**src/rtl/vc_rr_arbiter.sv**
```systemverilog
`default_nettype none
// ============================================================================
// Module   : vc_rr_arbiter
// Function : strict-priority VC arbiter with round-robin port selection and
//            per-destination routing. Optional starvation guard for VC>0 is
//            built when ARB_STARVE_GUARD_EN is defined.
// Revision : 1.0  initial release
// ============================================================================
module vc_rr_arbiter #(
  parameter  int DATA_W       = 6,
  parameter  int NUM_PORTS    = 2,
  parameter  int NUM_VC       = 2,
  parameter  int NUM_DEST     = 2,
  parameter  int DEST_LSB     = 4,
  parameter  int STARVE_LIMIT = 8,
  localparam int DEST_W       = (NUM_DEST > 1) ? $clog2(NUM_DEST) : 1,
  localparam int VC_W         = (NUM_VC > 1) ? $clog2(NUM_VC) : 1
) (
  input  logic                                 clk,
  input  logic                                 reset_L,
  input  logic [NUM_VC*NUM_PORTS*DATA_W-1:0]   data_in,
  input  logic [NUM_VC*NUM_PORTS-1:0]          empty_in,
  input  logic [NUM_DEST-1:0]                  pause_in,
  output logic [NUM_VC*NUM_PORTS-1:0]          pop_out,
  output logic [NUM_DEST*(DATA_W+VC_W)-1:0]    data_out,
  output logic [NUM_DEST-1:0]                  valid_out
);

  localparam int NQ    = NUM_VC * NUM_PORTS;
  localparam int PTR_W = $clog2(NUM_PORTS);
  localparam int OUT_W = DATA_W + VC_W;

  logic [DATA_W-1:0]   w_head [NQ];
  logic [NQ-1:0]       w_req;
  logic [NUM_VC-1:0]   w_vc_any;
  logic [PTR_W-1:0]    w_pick [NUM_VC];
  logic [PTR_W-1:0]    r_ptr  [NUM_VC];
  logic                w_grant;
  logic [VC_W-1:0]     w_gvc;
  logic [PTR_W-1:0]    w_gport;
  logic [NQ-1:0]       w_pop;
  logic [DATA_W-1:0]   w_gword;
  logic [DEST_W-1:0]   w_gdest;
  logic [NUM_VC-1:0]   w_starved;
  logic [NUM_DEST-1:0] r_valid;
  logic [OUT_W-1:0]    r_data [NUM_DEST];

  if (NUM_PORTS < 2) begin : g_chk_ports
    $error("vc_rr_arbiter: NUM_PORTS must be at least 2");
  end
  if ((NUM_DEST & (NUM_DEST - 1)) != 0) begin : g_chk_dest
    $error("vc_rr_arbiter: NUM_DEST must be a power of 2");
  end
  if (DEST_LSB + DEST_W > DATA_W) begin : g_chk_field
    $error("vc_rr_arbiter: destination field exceeds DATA_W");
  end
  if (STARVE_LIMIT < 1) begin : g_chk_limit
    $error("vc_rr_arbiter: STARVE_LIMIT must be at least 1");
  end

  // A head is eligible only if its FIFO has data and its own destination is not paused.
  for (genvar i = 0; i < NQ; i++) begin : g_req
    logic [DEST_W-1:0] w_dest;
    assign w_head[i] = data_in[i*DATA_W +: DATA_W];
    assign w_dest    = w_head[i][DEST_LSB +: DEST_W];
    assign w_req[i]  = ~empty_in[i] & ~pause_in[w_dest];
  end

  for (genvar v = 0; v < NUM_VC; v++) begin : g_vc
    logic [NUM_PORTS-1:0] w_rq;
    logic                 w_any;
    logic [PTR_W-1:0]     w_sel;
    logic [PTR_W:0]       w_cand;
    assign w_rq = w_req[v*NUM_PORTS +: NUM_PORTS];
    always_comb begin
      w_any  = 1'b0;
      w_sel  = '0;
      w_cand = '0;
      for (int k = 0; k < NUM_PORTS; k++) begin
        w_cand = {1'b0, r_ptr[v]} + (PTR_W+1)'(k);
        if (w_cand >= (PTR_W+1)'(NUM_PORTS)) begin
          w_cand = w_cand - (PTR_W+1)'(NUM_PORTS);
        end
        if (!w_any && w_rq[w_cand[PTR_W-1:0]]) begin
          w_any = 1'b1;
          w_sel = w_cand[PTR_W-1:0];
        end
      end
    end
    assign w_vc_any[v] = w_any;
    assign w_pick[v]   = w_sel;
  end

`ifdef ARB_STARVE_GUARD_EN
  localparam int CNT_W = $clog2(STARVE_LIMIT + 1);
  logic [CNT_W-1:0] r_wait [NUM_VC];

  // VC0 never needs a guard, so its counter is pinned at zero.
  always_ff @(posedge clk) begin
    for (int v = 0; v < NUM_VC; v++) begin
      if (!reset_L || v == 0) begin
        r_wait[v] <= '0;
      end else if (w_grant && w_gvc == VC_W'(v)) begin
        r_wait[v] <= '0;
      end else if (w_vc_any[v] && r_wait[v] != CNT_W'(STARVE_LIMIT)) begin
        r_wait[v] <= r_wait[v] + CNT_W'(1);
      end
    end
  end

  always_comb begin
    w_starved = '0;
    for (int v = 1; v < NUM_VC; v++) begin
      w_starved[v] = (r_wait[v] == CNT_W'(STARVE_LIMIT));
    end
  end
`else
  assign w_starved = '0;
`endif

  always_comb begin
    w_grant = 1'b0;
    w_gvc   = '0;
    for (int v = NUM_VC-1; v >= 0; v--) begin
      if (w_vc_any[v]) begin
        w_grant = 1'b1;
        w_gvc   = VC_W'(v);
      end
    end
    // A saturated wait counter lets its VC jump ahead; lowest such VC wins.
    for (int v = NUM_VC-1; v >= 0; v--) begin
      if (w_vc_any[v] && w_starved[v]) begin
        w_gvc = VC_W'(v);
      end
    end
    w_gport = w_pick[w_gvc];
    w_pop   = '0;
    w_gword = '0;
    for (int v = 0; v < NUM_VC; v++) begin
      for (int p = 0; p < NUM_PORTS; p++) begin
        w_pop[v*NUM_PORTS+p] = w_grant && (w_gvc == VC_W'(v)) && (w_gport == PTR_W'(p));
        if (w_pop[v*NUM_PORTS+p]) begin
          w_gword = w_gword | w_head[v*NUM_PORTS+p];
        end
      end
    end
    w_gdest = w_gword[DEST_LSB +: DEST_W];
  end

  assign pop_out   = reset_L ? w_pop : '0;
  assign valid_out = r_valid;

  for (genvar d = 0; d < NUM_DEST; d++) begin : g_out
    assign data_out[d*OUT_W +: OUT_W] = r_data[d];
  end

  always_ff @(posedge clk) begin
    if (!reset_L) begin
      r_valid <= '0;
      for (int d = 0; d < NUM_DEST; d++) begin
        r_data[d] <= '0;
      end
      for (int v = 0; v < NUM_VC; v++) begin
        r_ptr[v] <= '0;
      end
    end else begin
      r_valid <= w_grant ? (NUM_DEST'(1) << w_gdest) : '0;
      if (w_grant) begin
        r_data[w_gdest] <= {w_gvc, w_gword};
        r_ptr[w_gvc]    <= (w_gport == PTR_W'(NUM_PORTS-1)) ? '0 : w_gport + PTR_W'(1);
      end
    end
  end

endmodule
`default_nettype wire

```
**config.mk**
```make
export PLATFORM = ihp-sg13g2
export DESIGN_NAME = vc_rr_arbiter
export DESIGN_NICKNAME = d
export VERILOG_FILES = /design/src/rtl/vc_rr_arbiter.sv
export SDC_FILE = /design/constraint.sdc
export NUM_CORES = 1
export LEC_CHECK = 0
export BUFFER_PORTS_ARGS = -buffer_cell sg13g2_buf_2
export CAP_MARGIN = 40
export CORE_UTILIZATION = 47
export CTS_BUF_LIST = sg13g2_buf_8 sg13g2_buf_16
export CTS_CLUSTER_DIAMETER = 100
export CTS_CLUSTER_SIZE = 5
export DETAILED_ROUTE_END_ITERATION = 16
export GPL_TIMING_DRIVEN = 0
export MAX_ROUTING_LAYER = Metal4
export PLACE_DENSITY = 0.83
export SYNTH_ARGS = -nofsm -noshare
export SYNTH_HDL_FRONTEND = slang
export SYNTH_SLANG_ARGS = --single-unit
export TNS_END_PERCENT = 30
```
**constraint.sdc**
```tcl
create_clock -name clk -period 2.1 [get_ports clk]
set_input_delay 0.315 -clock clk [delete_from_list [all_inputs] [get_ports clk]]
set_output_delay 0.315 -clock clk [all_outputs]
set_load 0.03 [all_outputs]
```
**ihp-sg13g2_excerpts/config.mk**
```make
# From ihp-sg13g2/config.mk (excerpt)
# The design's config.mk overrides what is set with ?=.
export DONT_USE_CELLS += \
sg13g2_lgcp_1 \
sg13g2_sighold \
sg13g2_slgcp_1 \
sg13g2_dfrbp_2
export IO_PLACER_V ?= Metal2
export IO_PLACER_H ?= Metal3
export CORE_MARGIN ?= 17.5
export PLACE_DENSITY ?= 0.65
export MIN_ROUTING_LAYER    ?= Metal2
export MAX_ROUTING_LAYER    ?= Metal5
```
**ihp-sg13g2_excerpts/tech.lef**
```lef
# From ihp-sg13g2/lef/sg13g2_tech.lef (excerpt)
LAYER Metal1
  TYPE ROUTING ;
  DIRECTION HORIZONTAL ;
  PITCH 0.42 ;
  WIDTH 0.16 ;
END Metal1
LAYER Metal2
  TYPE ROUTING ;
  DIRECTION VERTICAL ;
  PITCH 0.48 ;
  WIDTH 0.20 ;
END Metal2
LAYER Metal3
  TYPE ROUTING ;
  DIRECTION HORIZONTAL ;
  PITCH 0.42 ;
  WIDTH 0.20 ;
END Metal3
LAYER Metal4
  TYPE ROUTING ;
  DIRECTION VERTICAL ;
  PITCH 0.48 ;
  WIDTH 0.20 ;
END Metal4
LAYER Metal5
  TYPE ROUTING ;
  DIRECTION HORIZONTAL ;
  PITCH 0.42 ;
  WIDTH 0.20 ;
END Metal5
# From ihp-sg13g2/lef/sg13g2_stdcell.lef (excerpt)
SITE CoreSite
  CLASS CORE ;
  SIZE 0.48 BY 3.78 ;
END CoreSite
```
**ihp-sg13g2_excerpts/setRC.tcl**
```tcl
# From ihp-sg13g2/setRC.tcl (excerpt)
# kohm/um and pF/um, for estimates until the routed wires are extracted.
set_layer_rc -layer Metal2 -resistance 2.53519E-03 -capacitance 1.69121E-04
set_layer_rc -layer Metal3 -resistance 1.54329E-03 -capacitance 1.82832E-04
set_layer_rc -layer Metal4 -resistance 6.31424E-04 -capacitance 1.66454E-04
set_layer_rc -layer Metal5 -resistance 6.84051E-04 -capacitance 8.57431E-05
set_wire_rc -signal -resistance 2.07259E-03 -capacitance 1.73072E-04
set_wire_rc -clock -resistance 2.48603E-03 -capacitance 1.44812E-04
```
**ihp-sg13g2_excerpts/cells.lib**
```liberty
/* Excerpt of the cell library that the flow read, with its values unchanged. Cells: for some kinds
   of gate, the type with the most instances after synthesis. Some cells of the worst setup path
   after synthesis are included. Some of that path's arcs have their delay table, with only the
   index points near the path's slews and loads. The other tables are samples, cut to their first
   index points. Other cells, attributes and tables are omitted. */
/* ihp-sg13g2/lib/sg13g2_stdcell_typ_1p20V_25C.lib */
library (sg13g2_stdcell_typ_1p20V_25C) {
  delay_model : table_lookup;
  capacitive_load_unit (1,pf);
  leakage_power_unit : "1pW";
  time_unit : "1ns";
  voltage_unit : "1V";
  input_threshold_pct_fall : 50;
  input_threshold_pct_rise : 50;
  nom_temperature : 25;
  nom_voltage : 1.2;
  output_threshold_pct_fall : 50;
  output_threshold_pct_rise : 50;
  slew_lower_threshold_pct_fall : 20;
  slew_lower_threshold_pct_rise : 20;
  slew_upper_threshold_pct_fall : 80;
  slew_upper_threshold_pct_rise : 80;
  operating_conditions (sg13g2_stdcell_typ_1p20V_25C) {
    process : 1;
    temperature : 25;
    voltage : 1.2;
  }
  power_lut_template (POWER_7x7ds1) {
    variable_1 : input_transition_time;
    variable_2 : total_output_net_capacitance;
  }
  lu_table_template (TIMING_DELAY_7x7ds1) {
    variable_1 : input_net_transition;
    variable_2 : total_output_net_capacitance;
  }
  power_lut_template (passive_POWER_7x1ds1) {
    variable_1 : input_transition_time;
  }
  cell (sg13g2_dfrbpq_1) {
    area : 48.9888;
    cell_leakage_power : 510.516;
    pin (Q) {
      direction : "output";
      function : "IQ";
      max_capacitance : 0.3;
    }
    pin (CLK) {
      direction : "input";
      capacitance : 0.00276968;
      rise_capacitance : 0.00296935;
      fall_capacitance : 0.00253673;
      internal_power () {
        rise_power (passive_POWER_7x1ds1) {
          index_1 ("0.0186, 0.0966");
          values ( \
            "0.0110468, 0.0106605" \
          );
        }
      }
    }
    pin (D) {
      direction : "input";
      capacitance : 0.00141962;
      rise_capacitance : 0.00140953;
      fall_capacitance : 0.00142972;
    }
    pin (RESET_B) {
      direction : "input";
      capacitance : 0.00508666;
      rise_capacitance : 0.00509659;
      fall_capacitance : 0.00507838;
    }
    ff (IQ,IQN) {
      clear : "RESET_B'";
      clocked_on : "CLK";
      next_state : "D";
    }
  }
  cell (sg13g2_inv_1) {
    area : 5.4432;
    cell_leakage_power : 63.0032;
    pin (Y) {
      direction : "output";
      function : "!(A)";
      max_capacitance : 0.3;
    }
    pin (A) {
      direction : "input";
      capacitance : 0.00286745;
      rise_capacitance : 0.0029192;
      fall_capacitance : 0.00281571;
    }
  }
  cell (sg13g2_mux2_1) {
    area : 18.144;
    cell_leakage_power : 246.339;
    pin (X) {
      direction : "output";
      function : "(!S*A0)+(S*A1)";
      max_capacitance : 0.3;
      internal_power () {
        related_pin : "S";
        rise_power (POWER_7x7ds1) {
          index_1 ("0.0186, 0.0966, 0.174");
          index_2 ("0.001, 0.0234");
          values ( \
            "0.00907677, 0.00945737", \
            "0.00898543, 0.00934673", \
            "0.00895423, 0.00924473" \
          );
        }
      }
    }
    pin (A0) {
      direction : "input";
      capacitance : 0.00278055;
      rise_capacitance : 0.00282301;
      fall_capacitance : 0.00273808;
    }
    pin (A1) {
      direction : "input";
      capacitance : 0.00288461;
      rise_capacitance : 0.0029269;
      fall_capacitance : 0.00284232;
    }
    pin (S) {
      direction : "input";
      capacitance : 0.00505031;
      rise_capacitance : 0.00509659;
      fall_capacitance : 0.00500403;
    }
  }
  cell (sg13g2_nand2_1) {
    area : 7.2576;
    pin (Y) {
      direction : "output";
      function : "!(A*B)";
      max_capacitance : 0.3;
      timing () {
        related_pin : "B";
        timing_sense : negative_unate;
        timing_type : combinational;
        cell_fall (TIMING_DELAY_7x7ds1) {
          index_1 ("0.0966, 0.174");
          index_2 ("0.001, 0.0234, 0.039");
          values ( \
            "0.0596944, 0.16506, 0.229528", \
            "0.0739712, 0.196359, 0.264002" \
          );
        }
      }
    }
    pin (A) {
      direction : "input";
      capacitance : 0.00288593;
      rise_capacitance : 0.00292764;
      fall_capacitance : 0.00284422;
    }
    pin (B) {
      direction : "input";
      capacitance : 0.00297812;
      rise_capacitance : 0.00309603;
      fall_capacitance : 0.0028602;
    }
  }
  cell (sg13g2_nor2b_1) {
    area : 9.072;
    pin (Y) {
      direction : "output";
      function : "!(A+!B_N)";
      max_capacitance : 0.3;
      timing () {
        related_pin : "B_N";
        timing_sense : positive_unate;
        timing_type : combinational;
        cell_fall (TIMING_DELAY_7x7ds1) {
          index_1 ("0.0186, 0.0966");
          index_2 ("0.001, 0.0234");
          values ( \
            "0.0589287, 0.112919", \
            "0.0923238, 0.147495" \
          );
        }
      }
    }
    pin (A) {
      direction : "input";
      capacitance : 0.00292348;
      rise_capacitance : 0.00299738;
      fall_capacitance : 0.00284958;
    }
    pin (B_N) {
      direction : "input";
      capacitance : 0.00226593;
      rise_capacitance : 0.00229613;
      fall_capacitance : 0.00223574;
    }
  }
  cell (sg13g2_nor4_1) {
    area : 10.8864;
    cell_leakage_power : 99.7618;
    pin (Y) {
      direction : "output";
      function : "!(A+B+C+D)";
      max_capacitance : 0.3;
      timing () {
        related_pin : "B";
        timing_sense : negative_unate;
        timing_type : combinational;
        cell_rise (TIMING_DELAY_7x7ds1) {
          index_1 ("0.0966, 0.174");
          index_2 ("0.0234, 0.039");
          values ( \
            "0.404107, 0.587948", \
            "0.425111, 0.609337" \
          );
        }
      }
    }
    pin (A) {
      direction : "input";
      capacitance : 0.00298675;
      rise_capacitance : 0.0029524;
      fall_capacitance : 0.00302109;
    }
    pin (B) {
      direction : "input";
      capacitance : 0.003003;
      rise_capacitance : 0.00299387;
      fall_capacitance : 0.00301212;
    }
    pin (C) {
      direction : "input";
      capacitance : 0.00297233;
      rise_capacitance : 0.00298617;
      fall_capacitance : 0.00295848;
    }
    pin (D) {
      direction : "input";
      capacitance : 0.00283259;
      rise_capacitance : 0.00292446;
      fall_capacitance : 0.00274073;
    }
  }
  cell (sg13g2_o21ai_1) {
    area : 9.072;
    cell_leakage_power : 126.64;
    pin (Y) {
      direction : "output";
      function : "!((A1+A2)*B1)";
      max_capacitance : 0.3;
      timing () {
        related_pin : "A1";
        timing_sense : negative_unate;
        timing_type : combinational;
        cell_rise (TIMING_DELAY_7x7ds1) {
          index_1 ("0.0186, 0.0966");
          index_2 ("0.001, 0.0234");
          values ( \
            "0.0668415, 0.223627", \
            "0.0953483, 0.256032" \
          );
        }
      }
    }
    pin (A1) {
      direction : "input";
      capacitance : 0.00337155;
      rise_capacitance : 0.00346418;
      fall_capacitance : 0.00327892;
    }
    pin (A2) {
      direction : "input";
      capacitance : 0.0033406;
      rise_capacitance : 0.00352754;
      fall_capacitance : 0.00315366;
    }
    pin (B1) {
      direction : "input";
      capacitance : 0.00320963;
      rise_capacitance : 0.00329962;
      fall_capacitance : 0.00311964;
    }
  }
}
```
# ---- Word level (Yosys, flattened, before mapping)
# Memory sizes are Yosys's and may differ from the RTL's.
# Index checks and enable logic that the tools add are counted.
dict set report classes {
  addsub 7
  magnitude_cmp 13
  n_shift 1
  n_mux 50
  n_bitwise 18
  reduce_logical 13
}
# op count
set op_table {}
lappend op_table {{2-to-1 mux 1 bit} 44}
lappend op_table {{2-to-1 mux 6 bit} 4}
lappend op_table {{bitwise OR 6 bit} 3}
lappend op_table {{less-than comparator 1 x 2 -> 1 bit, second input constant} 8}
lappend op_table {{NOT 1 bit} 10}
lappend op_table {{logical AND 1 bit} 8}
lappend op_table {{2-to-1 mux 7 bit} 1}
lappend op_table {{OR reduction 7 bit} 1}
lappend op_table {{>= comparator 2 bit, second input constant} 3}
lappend op_table {{adder 1 x 1 -> 2 bit, second input constant} 2}
lappend op_table {{AND 1 bit} 4}
lappend op_table {{>= comparator 1 x 2 -> 1 bit, second input constant} 2}
lappend op_table {{2-to-1 mux 4 bit} 1}
lappend op_table {{subtractor 1 bit, second input constant} 4}
lappend op_table {{zero test 1 bit} 2}
lappend op_table {{NOT 1 -> 2 bit} 1}
lappend op_table {{AND reduction 2 bit} 1}
lappend op_table {{left shift 1 x 1 -> 2 bit, first input constant} 1}
lappend op_table {{adder 1 bit, second input constant} 1}
lappend op_table {{OR reduction 1 bit} 1}
dict set report word_totals {
  regBits 2
  ramBits 16
  out_inout_bits 20
  memories 2
}
# name words word_bits rd rd_clocked_by_memory_dff write_ports line
set memory_table {}
lappend memory_table {r_data 2 7 2 0 2 46} ;# logic [OUT_W-1:0] r_data [NUM_DEST];
lappend memory_table {r_ptr 2 1 2 0 2 37} ;# logic [PTR_W-1:0] r_ptr [NUM_VC];

# ---- Depth between registers and ports, before layout
dict set report logic_depth {
  depth_word 26
  ltp_mapped 8
  depth_no_buf 6
}

# ---- Worst setup path before layout
# No wires, ideal clock.
dict set report synth_timing {
  kind {input port to output port}
  start {input port data_in[4]}
  end {output port pop_out[3]}
  arrival_ns 1.156
  required_ns 1.785
  setup_slack_ns 0.629
  cell_stages 4
  n_path_buf 0
  path_cell_list {nor2b_1 -> o21ai_1 -> nand2_1 -> nor4_1}
}
dict set report synth_between {
  elab_chain_len 17
  elab_cells_between_ends 23
  cone_classes {mux (16); bitwise (3); reduce/logical (4)}
}
# item line
set synth_lines {}
lappend synth_lines {{start, declared} 21} ;# input logic [NUM_VC*NUM_PORTS*DATA_W-1:0] data_in,
lappend synth_lines {{2-to-1 mux 1 bit (not written as such) (*) (2 in series)} 66} ;# assign w_req[i] = ~empty_in[i] & ~pause_in[w_dest];
lappend synth_lines {{NOT 1 bit (*)} 66}
lappend synth_lines {{AND 1 bit (*)} 66}
lappend synth_lines {{2-to-1 mux 1 bit (not written as such) (2 in series)} 84} ;# if (!w_any && w_rq[w_cand[PTR_W-1:0]]) begin
lappend synth_lines {{2-to-1 mux 1 bit} 84}
lappend synth_lines {{zero test 1 bit} 84}
lappend synth_lines {{logical AND 1 bit} 84}
lappend synth_lines {{2-to-1 mux 1 bit} 84}
lappend synth_lines {{2-to-1 mux 1 bit} 125} ;# if (w_vc_any[v]) begin
lappend synth_lines {{NOT 1 -> 2 bit (not written as such)} 136} ;# w_gport = w_pick[w_gvc];
lappend synth_lines {{2-to-1 mux 1 bit (not written as such) (3 in series)} 136}
lappend synth_lines {{logical AND 1 bit (*)} 141} ;# w_pop[v*NUM_PORTS+p] = w_grant && (w_gvc == VC_W'(v)) && (w_gport == PTR_W'(p));
lappend synth_lines {{2-to-1 mux 4 bit (*)} 150} ;# assign pop_out = reset_L ? w_pop : '0;
lappend synth_lines {{end, declared} 24} ;# output logic [NUM_VC*NUM_PORTS-1:0] pop_out,
# Every way passes the cells marked *; elsewhere a longest branch is shown, timed or not. The select of a mux whose other input is x is not followed.

# ---- Worst setup path after layout
dict set report layout_timing {
  start {input port data_in[4]}
  end {output port pop_out[2]}
}
dict set report layout_between {
  elab_chain_len 18
  elab_cells_between_ends 24
  cone_classes {mux (16); bitwise (4); reduce/logical (4)}
}
# item line
set layout_lines {}
lappend layout_lines {{2-to-1 mux 1 bit (not written as such) (*) (2 in series)} 66}
lappend layout_lines {{NOT 1 bit (*)} 66}
lappend layout_lines {{AND 1 bit (*)} 66}
lappend layout_lines {{2-to-1 mux 1 bit (not written as such) (2 in series)} 84}
lappend layout_lines {{2-to-1 mux 1 bit} 84}
lappend layout_lines {{zero test 1 bit} 84}
lappend layout_lines {{logical AND 1 bit} 84}
lappend layout_lines {{2-to-1 mux 1 bit} 84}
lappend layout_lines {{2-to-1 mux 1 bit} 125}
lappend layout_lines {{NOT 1 -> 2 bit (not written as such)} 136}
lappend layout_lines {{2-to-1 mux 1 bit (not written as such) (3 in series)} 136}
lappend layout_lines {{NOT 1 bit} 141}
lappend layout_lines {{logical AND 1 bit (*)} 141}
lappend layout_lines {{2-to-1 mux 4 bit (*)} 150}
# Marked as above.

# ---- Cells and area after synthesis, for the excerpt's cell types
# cell count total_area_um2
set synth_cells_by_type {}
lappend synth_cells_by_type {inv_1 19 103.4}
lappend synth_cells_by_type {dfrbpq_1 18 881.8}
lappend synth_cells_by_type {mux2_1 13 235.9}
lappend synth_cells_by_type {o21ai_1 13 117.9}
lappend synth_cells_by_type {nor4_1 12 130.6}
lappend synth_cells_by_type {nand2_1 8 58.1}
lappend synth_cells_by_type {nor2b_1 3 27.2}
lappend synth_cells_by_type {{types not in the excerpt (23)} 62 664.0}
lappend synth_cells_by_type {{all cells} 148 2219.0}

# ---- Cell delays on the worst setup path before layout
# No wires, ideal clock.
dict set report synth_path_start {
  kind {input port to output port}
  port_arrival_ns 0.3150
}
# cell pins edges in_slew_ns fanout load_pF cell_delay_ns
set synth_path_arcs {}
lappend synth_path_arcs {nor2b_1 {B_N to Y} {fall to fall} 0.0000 2 0.0057 0.0623}
lappend synth_path_arcs {o21ai_1 {A1 to Y} {fall to rise} 0.0314 3 0.0088 0.1262}
lappend synth_path_arcs {nand2_1 {B to Y} {rise to fall} 0.1230 7 0.0203 0.1602}
lappend synth_path_arcs {nor4_1 {B to Y} {fall to rise} 0.1352 1 0.0300 0.4924}
dict set report synth_capture {
  arrival_ns 1.1561
  required_ns 1.7850
  setup_slack_ns 0.6289
}

==> impl.org <==
** Clock network
- Number of sinks on the clock net :: 18
- Cts hold-fix bufs :: 0
- Register clock-pin slew on the reported worst setup and hold paths :: 0.02 ns
- Clock latency of the later-clocked register in the worst-skew pair :: 0.14 ns
- Maximum number of buffers from clock root to sink :: 2
- TritonCTS buffer count :: 5
- Post-cts sizing count :: 0
- TritonCTS built the clock tree.
- Htree depth :: 2
- Post-CTS setup buffer count :: 0
- The tree is rooted in a buf_8.

** Drt
- The final layout contains routed wiring with a total length of 5.11 mm.
- The routed layout has 1,223 vias.
- Number of nets still failing antenna checks after routing :: 0
- Dividing the detail-routed wire length by the instance count gives 22.7 um.
- Router iterations before antenna repair :: 4
- Using the TritonRoute via totals, the vias-per-cell ratio works out to 5.44.
- After the first detailed-routing iteration, the DRC count stood at 93.
- In the routed design, unresolved DRC markers number 0.

** Layout
- Highest-count cells in the layout ignoring fill and taps :: buf_2 (49), inv_1 (21), dfrbpq_1 (18), tiehi (18)
- Antenna fix cells :: 0
- Area of combinational cells with multiple inputs :: 1140 sq um
- At the end of the flow, the number of nets in the layout was 257.
- The sequential cells in the finished layout cover a total of 882 sq um.
- After filler insertion, the fill cell instance count of the layout stands at 239.
- Layout-stage area growth over the synthesis result :: 32.7%
- Most common library cell in the layout ignoring fill and taps :: buf_2
- Proportion of layout cells with a drive suffix above 1 :: 0.293

** Critical path
- The worst setup path is launched from an input port.
- By startpoint and endpoint, the worst setup path is classified as in2out.
- Traced cell by cell, the critical path runs through buf_2 > nor2b_1 > o21ai_1 > nand2_1 > nor4_1 > and2_1 > buf_2.
- By instance count, the cell type seen most on the critical path is buf_2.
- The critical path contains buffers and inverters numbering 2 combined.
- Worst setup path startpoint :: data_in[4]
- Crit path required time :: 1.78 ns
- Worst EP arrival :: 1.36 ns
- Setup crit end :: pop_out[2]
- Number of cells traversed by the worst register-to-register path :: 6
- Path length in cells of the critical path :: 7
- For flop-to-flop paths, the worst setup slack is 0.73 ns.
- For this run, the slowest stage of the critical path takes 0.25 ns.
- In this run the critical register-to-register path is launched from r_ptr[1].
- Worst-path maximum fanout :: 7
- The cell family contributing the most delay on the critical path is simple AND/OR/NAND/NOR gates.
- Cell with the largest stage delay on the worst path :: nor4_1
- CP endpoint kind :: output port
- Worst reg2reg endpoint :: r_data[0][2]

** Floorplan
- Number of ports placed on the die boundary :: 52
- Height of the chip :: 104 um
- Starting density of the core :: 0.507
- Number of placement rows :: 17
- The die covers 10,800 sq um.
- The core region is 4380 sq um.
- Number of well taps :: 0
- Measured along the x axis, the die boundary spans 104 um.

** STA
- Transition at the pin with the smallest max-transition slack :: 0.282 ns
- Between clock sinks in the finished design, the worst skew comes to 0.000862 ns.
- Number of max-fanout violations in the final report :: 0
- Number of pins exceeding their max-slew limit in the final report :: 0
- Hold violation total from the final report :: 0
- Unrepaired setup endpoints after global routing :: false
- Hold Worst Slack :: 0.285 ns
- Part of the cycle the worst path needs :: 0.795
- In the final timing run, aggregate negative setup slack is 0 ns.
- Timing would allow up to 599 MHz.
- Worst relative slew slack :: 0.887
- The worst path in the final design needs a cycle of 1.67 ns, including I/O delays and setup.
- Final setup violation count :: 0

** Yosys
- The share of the Yosys chip area taken by registers is 0.397.
- In this run, synthesis produced a sequential element count of 18.
- For this run, the number of Yosys warnings is 1.
- After synthesis, the mean cell area works out to 15.0 sq um.
- Mapped Area :: 2220 sq um
- The netlist uses 30 different library cells.
- Post-Synthesis Cells :: 148
- Share of Yosys cell area claimed by the top area cell type :: 0.397
- Top cells by area, synth :: dfrbpq_1 (40%), mux2_1 (11%), nor4_1 (5.9%), o21ai_1 (5.3%), and2_1 (4.9%)
- dfrbpq_1 takes more of the synthesized area than any other cell.

** Power and ir drop
- Total power density per cell area :: 328 nW/um^2
- Worst ir drop on vdd :: 0.00139 V
- The analysis attributes to cell leakage a power of 105 nW.

** Min path
- In this run the worst hold path is classified as reg2reg.

** Flow run
- Max-cap violations in this run came to 0.

** Placement
- Routability-driven placement finished with a final weighted congestion of 0.782.
- Input and output buffers added on the ports amount to 49.
- Summed over all nets, the half-perimeter wirelength after detailed placement is 4.30 mm.

** Run status
- Outcome :: complete, no violations

** GRT
- Entering global routing, the biggest net connects 9 pins.
- Aggregate global-route resource usage :: 0.0988
- The first global-routing pass estimated 8.24 mm of wire.
- Initial antenna violation count :: 0
- GR Overflow Total :: 0
- Vias in the first global route :: 1,320
==> how the worst min path moves through the flow <==
stage                     depth (start not counted)      endpoint  slack [ns]          from
final                                             1  r_data[0][4]        0.29  r_data[0][4]
after global routing                              1  r_data[0][4]        0.31  r_data[0][4]
after CTS                                         1  r_data[0][4]        0.29  r_data[0][4]
after detailed placement                          1  r_data[0][4]        0.29  r_data[0][4]
after global placement                            1  r_data[0][4]        0.27  r_data[0][4]
after floorplan                                   2      r_ptr[0]        0.29      r_ptr[0]
==> cells in the mapped netlist <==
master and count:
mux2_2 1, a22oi_1 1, mux2_1 13, nor2_1 7, buf_8 1, nand2_1 8, or2_1 2, nor3_2 2
buf_4 3, tiehi 1, nor2b_1 3, a221oi_1 1, or2_2 1, and2_1 12, nand3_1 10, and3_1 2
nor3_1 3, a21o_1 1, inv_1 19, a21oi_1 4, nor4_1 12, dfrbpq_1 18, nand2b_1 3, or4_1 1
o21ai_1 13, nor4_2 2, nand2_2 1, inv_2 1, dlygate4sd2_1 1, or3_1 1
==> where the power goes <==
part	switching, mW	internal, mW
combinational	0.105	0.0802
sequential	0.00906	0.502
clock	0.0907	0.178
total	0.205	0.760
==> flip-flops by register name, summed over array words and instances (netlist names) <==
signal,flops
r_data,14
r_ptr,2
valid_out,2
==> final cells by class <==
class                   instances  area share
inverters                      20      0.0376
tie cells                      18      0.0444
plain buffers                   5      0.0277
repair buffers                 53       0.161
clock buffers                   5      0.0400
flip-flops and latches         18       0.299
clock inverters                 2     0.00370
multi-input cells             104       0.386
==> per-stage QoR <==
step	instances	cell area (sq um)	utilization	setup WS [ns]	power, mW
after floorplan	165	2340	-	0.629	0.632
after global placement	214	2790	0.636	0.455	0.691
after detailed placement	218	2820	0.643	0.372	0.700
after CTS	225	2940	0.672	0.445	0.971
after global routing	225	2940	0.672	0.334	1.01
final	225	2940	0.672	0.430	0.966
==> metal layers <==
| layer | routed length, um | part of all wire | GRT usage | vias to the layer above |
|---|---|---|---|---|
| Metal1 | - | - | - | 657 |
| Metal2 | 2660 | 0.52 | 0.187 | 529 |
| Metal3 | 2270 | 0.44 | 0.105 | 37 |
| Metal4 | 182 | 0.036 | 0.00228 | 0 |
| Metal5 | 0 | 0 | - | - |
==> logic make-up after synthesis <==
logic type,synth area share
simple gates,0.311
compound gates,0.0867
buf+inv,0.0867
mux,0.115
flops,0.397
other cells,0.00327
Note: power is estimated with default switching activity, not from simulation.
